### config.mk
export PLATFORM = ihp-sg13g2
export DESIGN_NAME = seq_divider8
export DESIGN_NICKNAME = d
export VERILOG_FILES = /design/src/rtl/arith_pkg.sv /design/src/rtl/fsub.sv /design/src/rtl/seq_divider8.sv
export SDC_FILE = /design/constraint.sdc
export NUM_CORES = 1
export LEC_CHECK = 0
export CAP_MARGIN = 20
export CORE_MARGIN = 20
export CORE_UTILIZATION = 68
export DETAILED_ROUTE_END_ITERATION = 10
export DONT_BUFFER_PORTS = 1
export PLACE_DENSITY = 0.87
export RECOVER_POWER = 25
export SETUP_SLACK_MARGIN = 0.4
export SYNTH_ARGS = -nofsm -noshare
export SYNTH_HDL_FRONTEND = slang
export SYNTH_SLANG_ARGS = --single-unit
### constraint.sdc
create_clock -name clk -period 3.38 [get_ports clk]
set_input_delay 0.338 -clock clk [delete_from_list [all_inputs] [get_ports clk]]
set_output_delay 0.338 -clock clk [all_outputs]
set_load 0.02 [all_outputs]
### src/rtl/arith_pkg.sv
// Shared arithmetic-lab definitions: divider FSM states and default operand width.
package arith_pkg;

    localparam int DIV_WIDTH_DEFAULT = 8;

    typedef enum logic [1:0] {
        IDLE = 2'd0,
        RUN  = 2'd1,
        DONE = 2'd2
    } div_state_e;

endpackage

### src/rtl/fsub.sv
// One-bit full subtractor: diff = x - y - bin, with borrow out.
module fsub (
    input  logic x,
    input  logic y,
    input  logic bin,
    output logic diff,
    output logic bout
);

    assign diff = x ^ y ^ bin;
    assign bout = (~x & y) | (~(x ^ y) & bin);

endmodule

### src/rtl/seq_divider8.sv
// Multi-cycle unsigned restoring divider, one quotient bit per clock, start/done handshake.
module seq_divider8
    import arith_pkg::*;
#(
    parameter int WIDTH = DIV_WIDTH_DEFAULT
) (
    input  logic             clk,
    input  logic             rst_n,
    input  logic             start,
    input  logic [WIDTH-1:0] dividend,
    input  logic [WIDTH-1:0] divisor,
    output logic             busy,
    output logic             done,
    output logic [WIDTH-1:0] quotient,
    output logic [WIDTH-1:0] remainder,
    output logic             div_by_zero
);

    localparam int               CNT_W     = $clog2(WIDTH + 1);
    localparam logic [CNT_W-1:0] LAST_ITER = CNT_W'(WIDTH - 1);

    div_state_e       state_q;
    logic [WIDTH-1:0] den_q;
    logic [WIDTH-1:0] quo_q;
    logic [WIDTH-1:0] rem_q;
    logic [CNT_W-1:0] cnt_q;
    logic             busy_q;
    logic             done_q;
    logic             dbz_q;

    logic [WIDTH:0]   trial_x_s;
    logic [WIDTH:0]   trial_y_s;
    logic [WIDTH:0]   trial_diff_s;
    logic [WIDTH+1:0] borrow_s;
    logic             negative_s;
    logic             zero_div_s;

    // The shifted-out quotient MSB extends R so 2R+1 never overflows the trial.
    assign trial_x_s   = {rem_q, quo_q[WIDTH-1]};
    assign trial_y_s   = {1'b0, den_q};
    assign borrow_s[0] = 1'b0;

    genvar i;
    generate
        for (i = 0; i <= WIDTH; i++) begin : g_borrow_chain
            fsub u_fsub (
                .x    (trial_x_s[i]),
                .y    (trial_y_s[i]),
                .bin  (borrow_s[i]),
                .diff (trial_diff_s[i]),
                .bout (borrow_s[i+1])
            );
        end
    endgenerate

    // Either the final borrow or the trial sign bit marks a failed subtraction.
    assign negative_s = borrow_s[WIDTH+1] | trial_diff_s[WIDTH];
    assign zero_div_s = (divisor == {WIDTH{1'b0}});

    // Divider FSM with iteration datapath and registered handshake outputs.
    always_ff @(posedge clk or negedge rst_n) begin
        if (!rst_n) begin
            state_q <= IDLE;
            den_q   <= {WIDTH{1'b0}};
            quo_q   <= {WIDTH{1'b0}};
            rem_q   <= {WIDTH{1'b0}};
            cnt_q   <= {CNT_W{1'b0}};
            busy_q  <= 1'b0;
            done_q  <= 1'b0;
            dbz_q   <= 1'b0;
        end else begin
            case (state_q)
                IDLE, DONE: begin
                    if (start) begin
                        den_q <= divisor;
                        cnt_q <= {CNT_W{1'b0}};
                        if (zero_div_s) begin
                            state_q <= DONE;
                            quo_q   <= {WIDTH{1'b1}};
                            rem_q   <= dividend;
                            busy_q  <= 1'b0;
                            done_q  <= 1'b1;
                            dbz_q   <= 1'b1;
                        end else begin
                            state_q <= RUN;
                            quo_q   <= dividend;
                            rem_q   <= {WIDTH{1'b0}};
                            busy_q  <= 1'b1;
                            done_q  <= 1'b0;
                            dbz_q   <= 1'b0;
                        end
                    end else begin
                        state_q <= IDLE;
                        busy_q  <= 1'b0;
                        done_q  <= 1'b0;
                    end
                end
                RUN: begin
                    quo_q <= {quo_q[WIDTH-2:0], ~negative_s};
                    rem_q <= negative_s ? trial_x_s[WIDTH-1:0] : trial_diff_s[WIDTH-1:0];
                    cnt_q <= cnt_q + CNT_W'(1);
                    if (cnt_q == LAST_ITER) begin
                        state_q <= DONE;
                        busy_q  <= 1'b0;
                        done_q  <= 1'b1;
                    end else begin
                        state_q <= RUN;
                        busy_q  <= 1'b1;
                        done_q  <= 1'b0;
                    end
                end
                default: begin
                    state_q <= IDLE;
                    busy_q  <= 1'b0;
                    done_q  <= 1'b0;
                end
            endcase
        end
    end

    assign busy        = busy_q;
    assign done        = done_q;
    assign quotient    = quo_q;
    assign remainder   = rem_q;
    assign div_by_zero = dbz_q;

endmodule

==> parameters.txt, run 1 <==
Parameter                              Value

Die
  Initial cell density of the core    70.9%
  Core region area    5340 um2
  Boundary Pins    38
  Die boundary width    roughly 110 um
  Tapcells    0
  Num rows    19
  Area of the die    13,100 um2
  Die Height    between 100 and 150 um

Clock tree
  Max Root-Sink Buffers    2
  TritonCTS buffer count    9
  Hold buffer count at cts    0
  H-tree levels    3
  TritonCTS clock tree    done
  Post CTS Setup Buffer Count    0
  Clock tree sinks    31
  Reg clk slew, reported paths    0.04 ns
  Cell at the root of the clock tree    sg13g2_buf_4
  Clock insertion delay at the later pin of the skew report    0.22 ns
  Number of gates resized after CTS    0

Yosys
  Count of warnings emitted by yosys    1
  Xor/xnor share of the synthesized area    just over 3%
  Library cell with the highest instance count after synthesis    sg13g2_dfrbpq_1
  Multiplexer share of the synthesized area    5.94%
  Most instantiated flip-flop cell in the synthesis netlist    sg13g2_dfrbpq_1
  Post-synthesis cell type count    36
  Nets in the synthesized netlist    269
  Cell count after synthesis    250
  Mapped Area    3790 um2
  Synthesized-area fraction occupied by and/or/nand/nor cells    just under 30%
  Main combinational cell family by area after synthesis    simple AND/OR/NAND/NOR gates
  Cell taking the most area after synthesis    sg13g2_dfrbpq_1
  Post-synthesis compound-gate area fraction    between 15 and 20%
  Top cell types by occurrence after synthesis    31 x sg13g2_dfrbpq_1, 28 x sg13g2_o21ai_1, 19 x sg13g2_nand2_1
  Area share of the largest cell type after synthesis    40.1%
  Biggest area contributors in the synthesized netlist    sg13g2_dfrbpq_1 40%, sg13g2_o21ai_1 6.7%, sg13g2_a221oi_1 3.8%
  Register bit count reported by yosys    31
  Mean Syn Cell Area    15.2 um2
  Fraction of the yosys area taken by sequential cells    40.1%

Timing
  Fmax    553 MHz
  Fin crit share    53.5%
  Max Transition Viols Final    0
  Setup TNS    0 ns
  Setup repair after global routing missed its margin    false
  Tightest slew margin relative to the limit    86.8%
  Number of max-fanout violations in the final report    0
  Clock Skews    just under 0.005 ns
  Setup-violating endpoint count in the final report    0
  Slew at the pin closest to its max-slew limit    0.332 ns
  Post-Route Hold Slack    0.213 ns
  Final worst slack    around 1.6 ns
  Final Hold Viols    0
  Final critical-path required period    approximately 1.8 ns

Drt
  Final wirelength    7360 um
  DRC errors left    0
  DRC marker count from the first detailed-route iteration    147
  Antenna-violating nets left    0
  Post-DR wirelength/cell    28.2 um
  First-pass detailed-route iteration total    4
  Vias    ~1,900
  Vias per Instance    7.34

Cells and area
  Diode insertion count for antenna repair    0
  Final standard cell utilization of the core    73.2%
  Fraction of layout cells with a size suffix above 1    under 10%
  NumNets Final    roughly 280
  Layout overhead on the synthesized area    3.21%

Global routing
  Overflow left after global routing    0
  Initial antenna violation count    0
  Vias in the first global route    1,842
  Maximum number of pins on one net before global-route repair    32
  Total routing resource utilization after global routing    under 10%
  First-pass GRT wire length    11,800 um

Placed design
  Final estimated routing congestion in global placement    0.505
  Pre-CTS worst setup slack    1.60 ns
  Count of buffers from port buffering    0
  Final HPWL DP    5630 um

Flow run
  Max-Cap Viols    0

Run status
  Result of the run    completed

Setup path
  Endpoint type of the worst setup path    flip-flop
  Endpoint arrival time on the critical path    between 1.5 and 2 ns
  Cell-by-cell listing of the critical path    nand2b_2, a21oi_2, a221oi_1, a21o_1, nand2_2, buf_1, or4_2, and4_1
  Depth of the most critical reg-to-reg path    8
  Crit path launch type    flip-flop
  Category of cells accounting for the largest share of critical-path delay    simple AND/OR/NAND/NOR gates
  Combined buffer and inverter count along the critical path    1
  Critical path depth in cells    8
  Crit path max fanout    8
  Worst stage delay on the critical path    0.32 ns
  Req. time, crit path    3.49 ns
  Crit Path Category    flip-flop to flip-flop
  Crit-path slowest cell    sg13g2_a221oi_1

Worst hold path
  Worst min-delay path class    input port to async pin
## layout by cell type (no fill, tap or decap), drive strengths merged, types with 2 or more instances in the layout
| cell | count |
|---|---|
| buf | 32 |
| dfrbpq | 31 |
| o21ai | 28 |
| nand2 | 20 |
| nand2b | 18 |
| nor3 | 16 |
| nor2 | 13 |
| mux2 | 12 |
| nand3 | 10 |
| a221oi | 10 |
| a21oi | 10 |
| nand4 | 9 |
| inv | 8 |
| nor4 | 8 |
| xnor2 | 6 |
| and4 | 6 |
| nor2b | 5 |
| a21o | 5 |
| nand3b | 3 |
| a22oi | 2 |
| xor2 | 2 |
| and2 | 2 |
| or4 | 2 |
## cell families (layout without fill, tap and decap cells)
group	count (synthesis)	in the layout
xor+xnor	8	8
simple gates	115	115
buf+inv	29	40
compound gates	55	55
mux	12	12
flops	31	31
## final timing paths
| kind | start | end | slack, ns |
|---|---|---|---|
| hold / removal | rst_n | quotient[6]$_DFFE_PN0P_ | 0.21 |
| min in group clk | divisor[7] | den_q[7]$_DFFE_PN0P_ | 0.22 |
| setup reg to reg | quotient[7]$_DFFE_PN0P_ | remainder[4]$_DFFE_PN0P_ | 1.57 |
| max in group asynchronous | rst_n | den_q[5]$_DFFE_PN0P_ | 3.14 |
| hold reg to reg | cnt_q[1]$_DFFE_PN0P_ | cnt_q[1]$_DFFE_PN0P_ | 0.30 |
| setup / recovery | quotient[7]$_DFFE_PN0P_ | remainder[4]$_DFFE_PN0P_ | 1.57 |
## flip-flops by register name, indices dropped and copies added (netlist names)
signal and count:
den_q 8, quotient 8, remainder 8, cnt_q 4, busy 1, div_by_zero 1
done 1
## area by class of cell
| cell class | count | area [um2] |
|---|---|---|
| multi-input combinational | 190 | 2050 |
| sequential | 31 | 1520 |
| fill | 243 | 1430 |
| timing repair buffer | 23 | 167 |
| clock buffer | 9 | 131 |
| inverter | 7 | 38.1 |
| clock inverter | 1 | 5.44 |
## routing by layer
layer   up-vias  global-route usage [%]  wire length [um]
Metal3       75                    11.6              2950
Metal5        -                       0                 0
Metal4        0                       0               433
Metal2      889                    22.6              3970
Metal1      952                       -                 -
## per-stage QoR
stage	cell area, um2	cells
after floorplan	3790	250
after global placement	3780	251
after detailed placement	3780	251
after CTS	3910	261
after global routing	3910	261
final	3910	261
Power of run 1 is left out: the tool's default activity adds up to more than one toggle a clock period on the data nets, which glitch-free logic cannot reach.
==> run 2, diff against run 1 <==
Settings changed: CORE_UTILIZATION 68 to 63, PLACE_DENSITY 0.87 to 0.81.
Clock period 3.38 ns to 1.8 ns, I/O delays scaled along.
==> run 2 against run 1 <==
Effect of this change: critical path depth did not move; clock skew fell by 0.00058 ns; wire length up 3.0%; register-to-register slack lost 1.2 ns; first-iteration DRC count increased by 24%; non-clock buffer count grew 18; via count up 5.2%; hold slack worse by 0.16 ns; critical path type unchanged; largest cell class unchanged.
==> parameters.txt, run 2 (synthesized netlist as in run 1, its figures left out) <==
Parameter                              Value

Drt
  Vias per Instance    7.23 (-1.6%)
  Post-DR wirelength/cell    27.2 um (-3.6%)
  Total Metal3 wirelength after detailed routing    3050 um (+3.2%)
  Post-route Metal2 wirelength    3920 um (-1.3%)
  DRC marker count from the first detailed-route iteration    183 (+24%)
  First-pass detailed-route iteration total    4 (unchanged)
  Final wirelength    7580 um (+3.0%)
  Routed wire length on Metal4    603 um (+39%)
  Antenna-violating nets left    0 (unchanged)
  Vias    2,016 (+5.2%)
  DRC errors left    0 (unchanged)

Clock tree
  Clock tree sinks    31 (unchanged)
  TritonCTS clock tree    done
  Max Root-Sink Buffers    2 (unchanged)
  Hold buffer count at cts    0 (unchanged)
  Clock insertion delay at the later pin of the skew report    0.22 ns (about the same)
  Reg clk slew, reported paths    0.04 ns (about the same)
  Cell at the root of the clock tree    sg13g2_buf_4
  H-tree levels    3 (unchanged)
  TritonCTS buffer count    9 (unchanged)

Setup path
  Crit Path Category    flip-flop to flip-flop
  Crit-path slowest cell    sg13g2_dfrbpq_1
  Critical path capture point    remainder[2]$_DFFE_PN0P_
  Cell-by-cell listing of the critical path    nor2b_2, o21ai_1, nand4_1, a21o_1, nand2_2, buf_8, mux2_1, nor4_2
  Reg-to-reg startpoint    den_q[4]$_DFFE_PN0P_
  First element of the critical path    den_q[4]$_DFFE_PN0P_
  Internal reg-to-reg setup slack    0.42 ns (-1.15 ns)
  Endpoint type of the worst setup path    flip-flop
  Worst stage delay on the critical path    0.23 ns (-0.09 ns)
  Reg-to-reg endpoint    remainder[2]$_DFFE_PN0P_
  Depth of the most critical reg-to-reg path    8 (unchanged)
  Combined buffer and inverter count along the critical path    1 (unchanged)
  Crit path launch type    flip-flop
  Crit path max fanout    6 (-2)
  Category of cells accounting for the largest share of critical-path delay    simple AND/OR/NAND/NOR gates
  Endpoint arrival time on the critical path    1.46 ns (-0.45 ns)
  Critical path depth in cells    8 (unchanged)
  Req. time, crit path    1.88 ns (-1.61 ns)

Cells and area
  Leading cell types in the layout, fill and taps excluded    37 x sg13g2_buf_1, 28 x sg13g2_o21ai_1, 24 x sg13g2_dfrbpq_1, 17 x sg13g2_nand2_1, 16 x sg13g2_nor3_1
  Layout overhead on the synthesized area    8.57%
  NumNets Final    299 (+6.4%)
  Most common cell after layout, fill and taps aside    sg13g2_buf_1
  Fraction of layout cells with a size suffix above 1    15.4% (+6.2 points)
  Diode insertion count for antenna repair    0 (unchanged)
  Final Non-Filler Cells    279 (+6.9%)

Timing
  Fin crit share    76.7% (+23 points)
  Slew at the pin closest to its max-slew limit    0.233 ns (-0.0987 ns)
  Fmax    724 MHz (+31%)
  Final critical-path required period    1.38 ns (-0.428 ns)
  Final Hold Viols    0 (unchanged)
  Clock Skews    0.00439 ns (-0.000578 ns)
  Number of max-fanout violations in the final report    0 (unchanged)
  Setup TNS    0 ns (unchanged)
  Setup-violating endpoint count in the final report    0 (unchanged)
  Setup repair after global routing missed its margin    true
  Tightest slew margin relative to the limit    90.7% (+3.9 points)
  Max Transition Viols Final    0 (unchanged)

Flow run
  Max-Cap Viols    0 (unchanged)

Global routing
  Vias in the first global route    1,887 (+2.4%)
  First-pass GRT wire length    11,800 um (+0.31%)
  Total routing resource utilization after global routing    7.56% (-0.66 points)
  Initial antenna violation count    0 (unchanged)
  Overflow left after global routing    0 (unchanged)
  Maximum number of pins on one net before global-route repair    32 (unchanged)

Die
  Die boundary width    118 um (+2.5%)
  Die Height    118 um (+2.5%)
  Area of the die    13,800 um2 (+5.1%)
  Tapcells    0 (unchanged)
  Boundary Pins    38 (unchanged)
  Initial cell density of the core    68.3% (-2.6 points)
  Core region area    5550 um2 (+3.9%)
  Num rows    19 (unchanged)

Placed design
  Count of buffers from port buffering    0 (unchanged)
  Final estimated routing congestion in global placement    0.497 (-1.6%)
  Placed instance count    254 (+1.2%)
  Final HPWL DP    5690 um (+1.1%)

Worst hold path
  Worst min-delay path class    input port to async pin

Run status
  Result of the run    completed
run 2: cell types whose count changed in the layout (fill, tap and decap cells not counted), moves of 3 or more:
cell and delta:
sg13g2_buf_2 +3, sg13g2_buf_1 +14, sg13g2_dfrbpq_1 -7, sg13g2_dfrbpq_2 +7
run 2: worst register-to-register path: stages, from the launching register on:
cell and delay [ns]:
sg13g2_dfrbpq_1 0.23, sg13g2_nor2b_2 0.07, sg13g2_o21ai_1 0.15, sg13g2_nand4_1 0.17
sg13g2_a21o_1 0.17, sg13g2_nand2_2 0.07, sg13g2_buf_8 0.10, sg13g2_mux2_1 0.16
sg13g2_nor4_2 0.12
run 2: through the flow:
stage	utilization (%)	setup WS, ns	instance area (um2)	hold WS [ns]
after global placement	68.4	0.314	3800	0.281
after global routing	74.1	0.332	4120	0.0393
after floorplan	-	0.407	3790	0.272
final	74.1	0.420	4120	0.0554
after CTS	72.0	0.402	4000	0.0491
after detailed placement	68.4	0.264	3800	0.283
run 2: cell type report:
cell class	count	area [um2]
Timing Repair Buffer	41	319
Clock inverter	1	5.44
Inverter	7	38.1
Fill cell	248	1440
Multi-Input combinational cell	190	2090
Sequential cell	31	1530
Clock buffer	9	131
run 2: worst min-delay path by stage:
stage | from | endpoint | slack (ns) | cells past startpoint
after floorplan | cnt_q[1]$_DFFE_PN0P_ | cnt_q[1]$_DFFE_PN0P_ | 0.27 | 1
after global placement | divisor[6] | den_q[6]$_DFFE_PN0P_ | 0.28 | 2
after detailed placement | divisor[6] | den_q[6]$_DFFE_PN0P_ | 0.28 | 2
after CTS | divisor[6] | den_q[6]$_DFFE_PN0P_ | 0.05 | 2
after global routing | rst_n | quotient[6]$_DFFE_PN0P_ | 0.04 | 0
final | rst_n | cnt_q[3]$_DFFE_PN0P_ | 0.06 | 0
run 2: repair_timing:
action,CTS,global route
pin swaps,5,13
setup buffers,6,9
gates cloned,0,0
endpoints found under the setup margin,7,11
gates resized for setup,5,15
run 2: per-layer routing:
metal,vias to the layer above,share of wire (%),global-route usage [%]
Metal1,987,-,-
Metal2,912,52,20.5
Metal3,115,40,10.8
Metal4,2,8.0,0.171
Metal5,-,0.092,0
Power of run 2 is left out for the same reason.
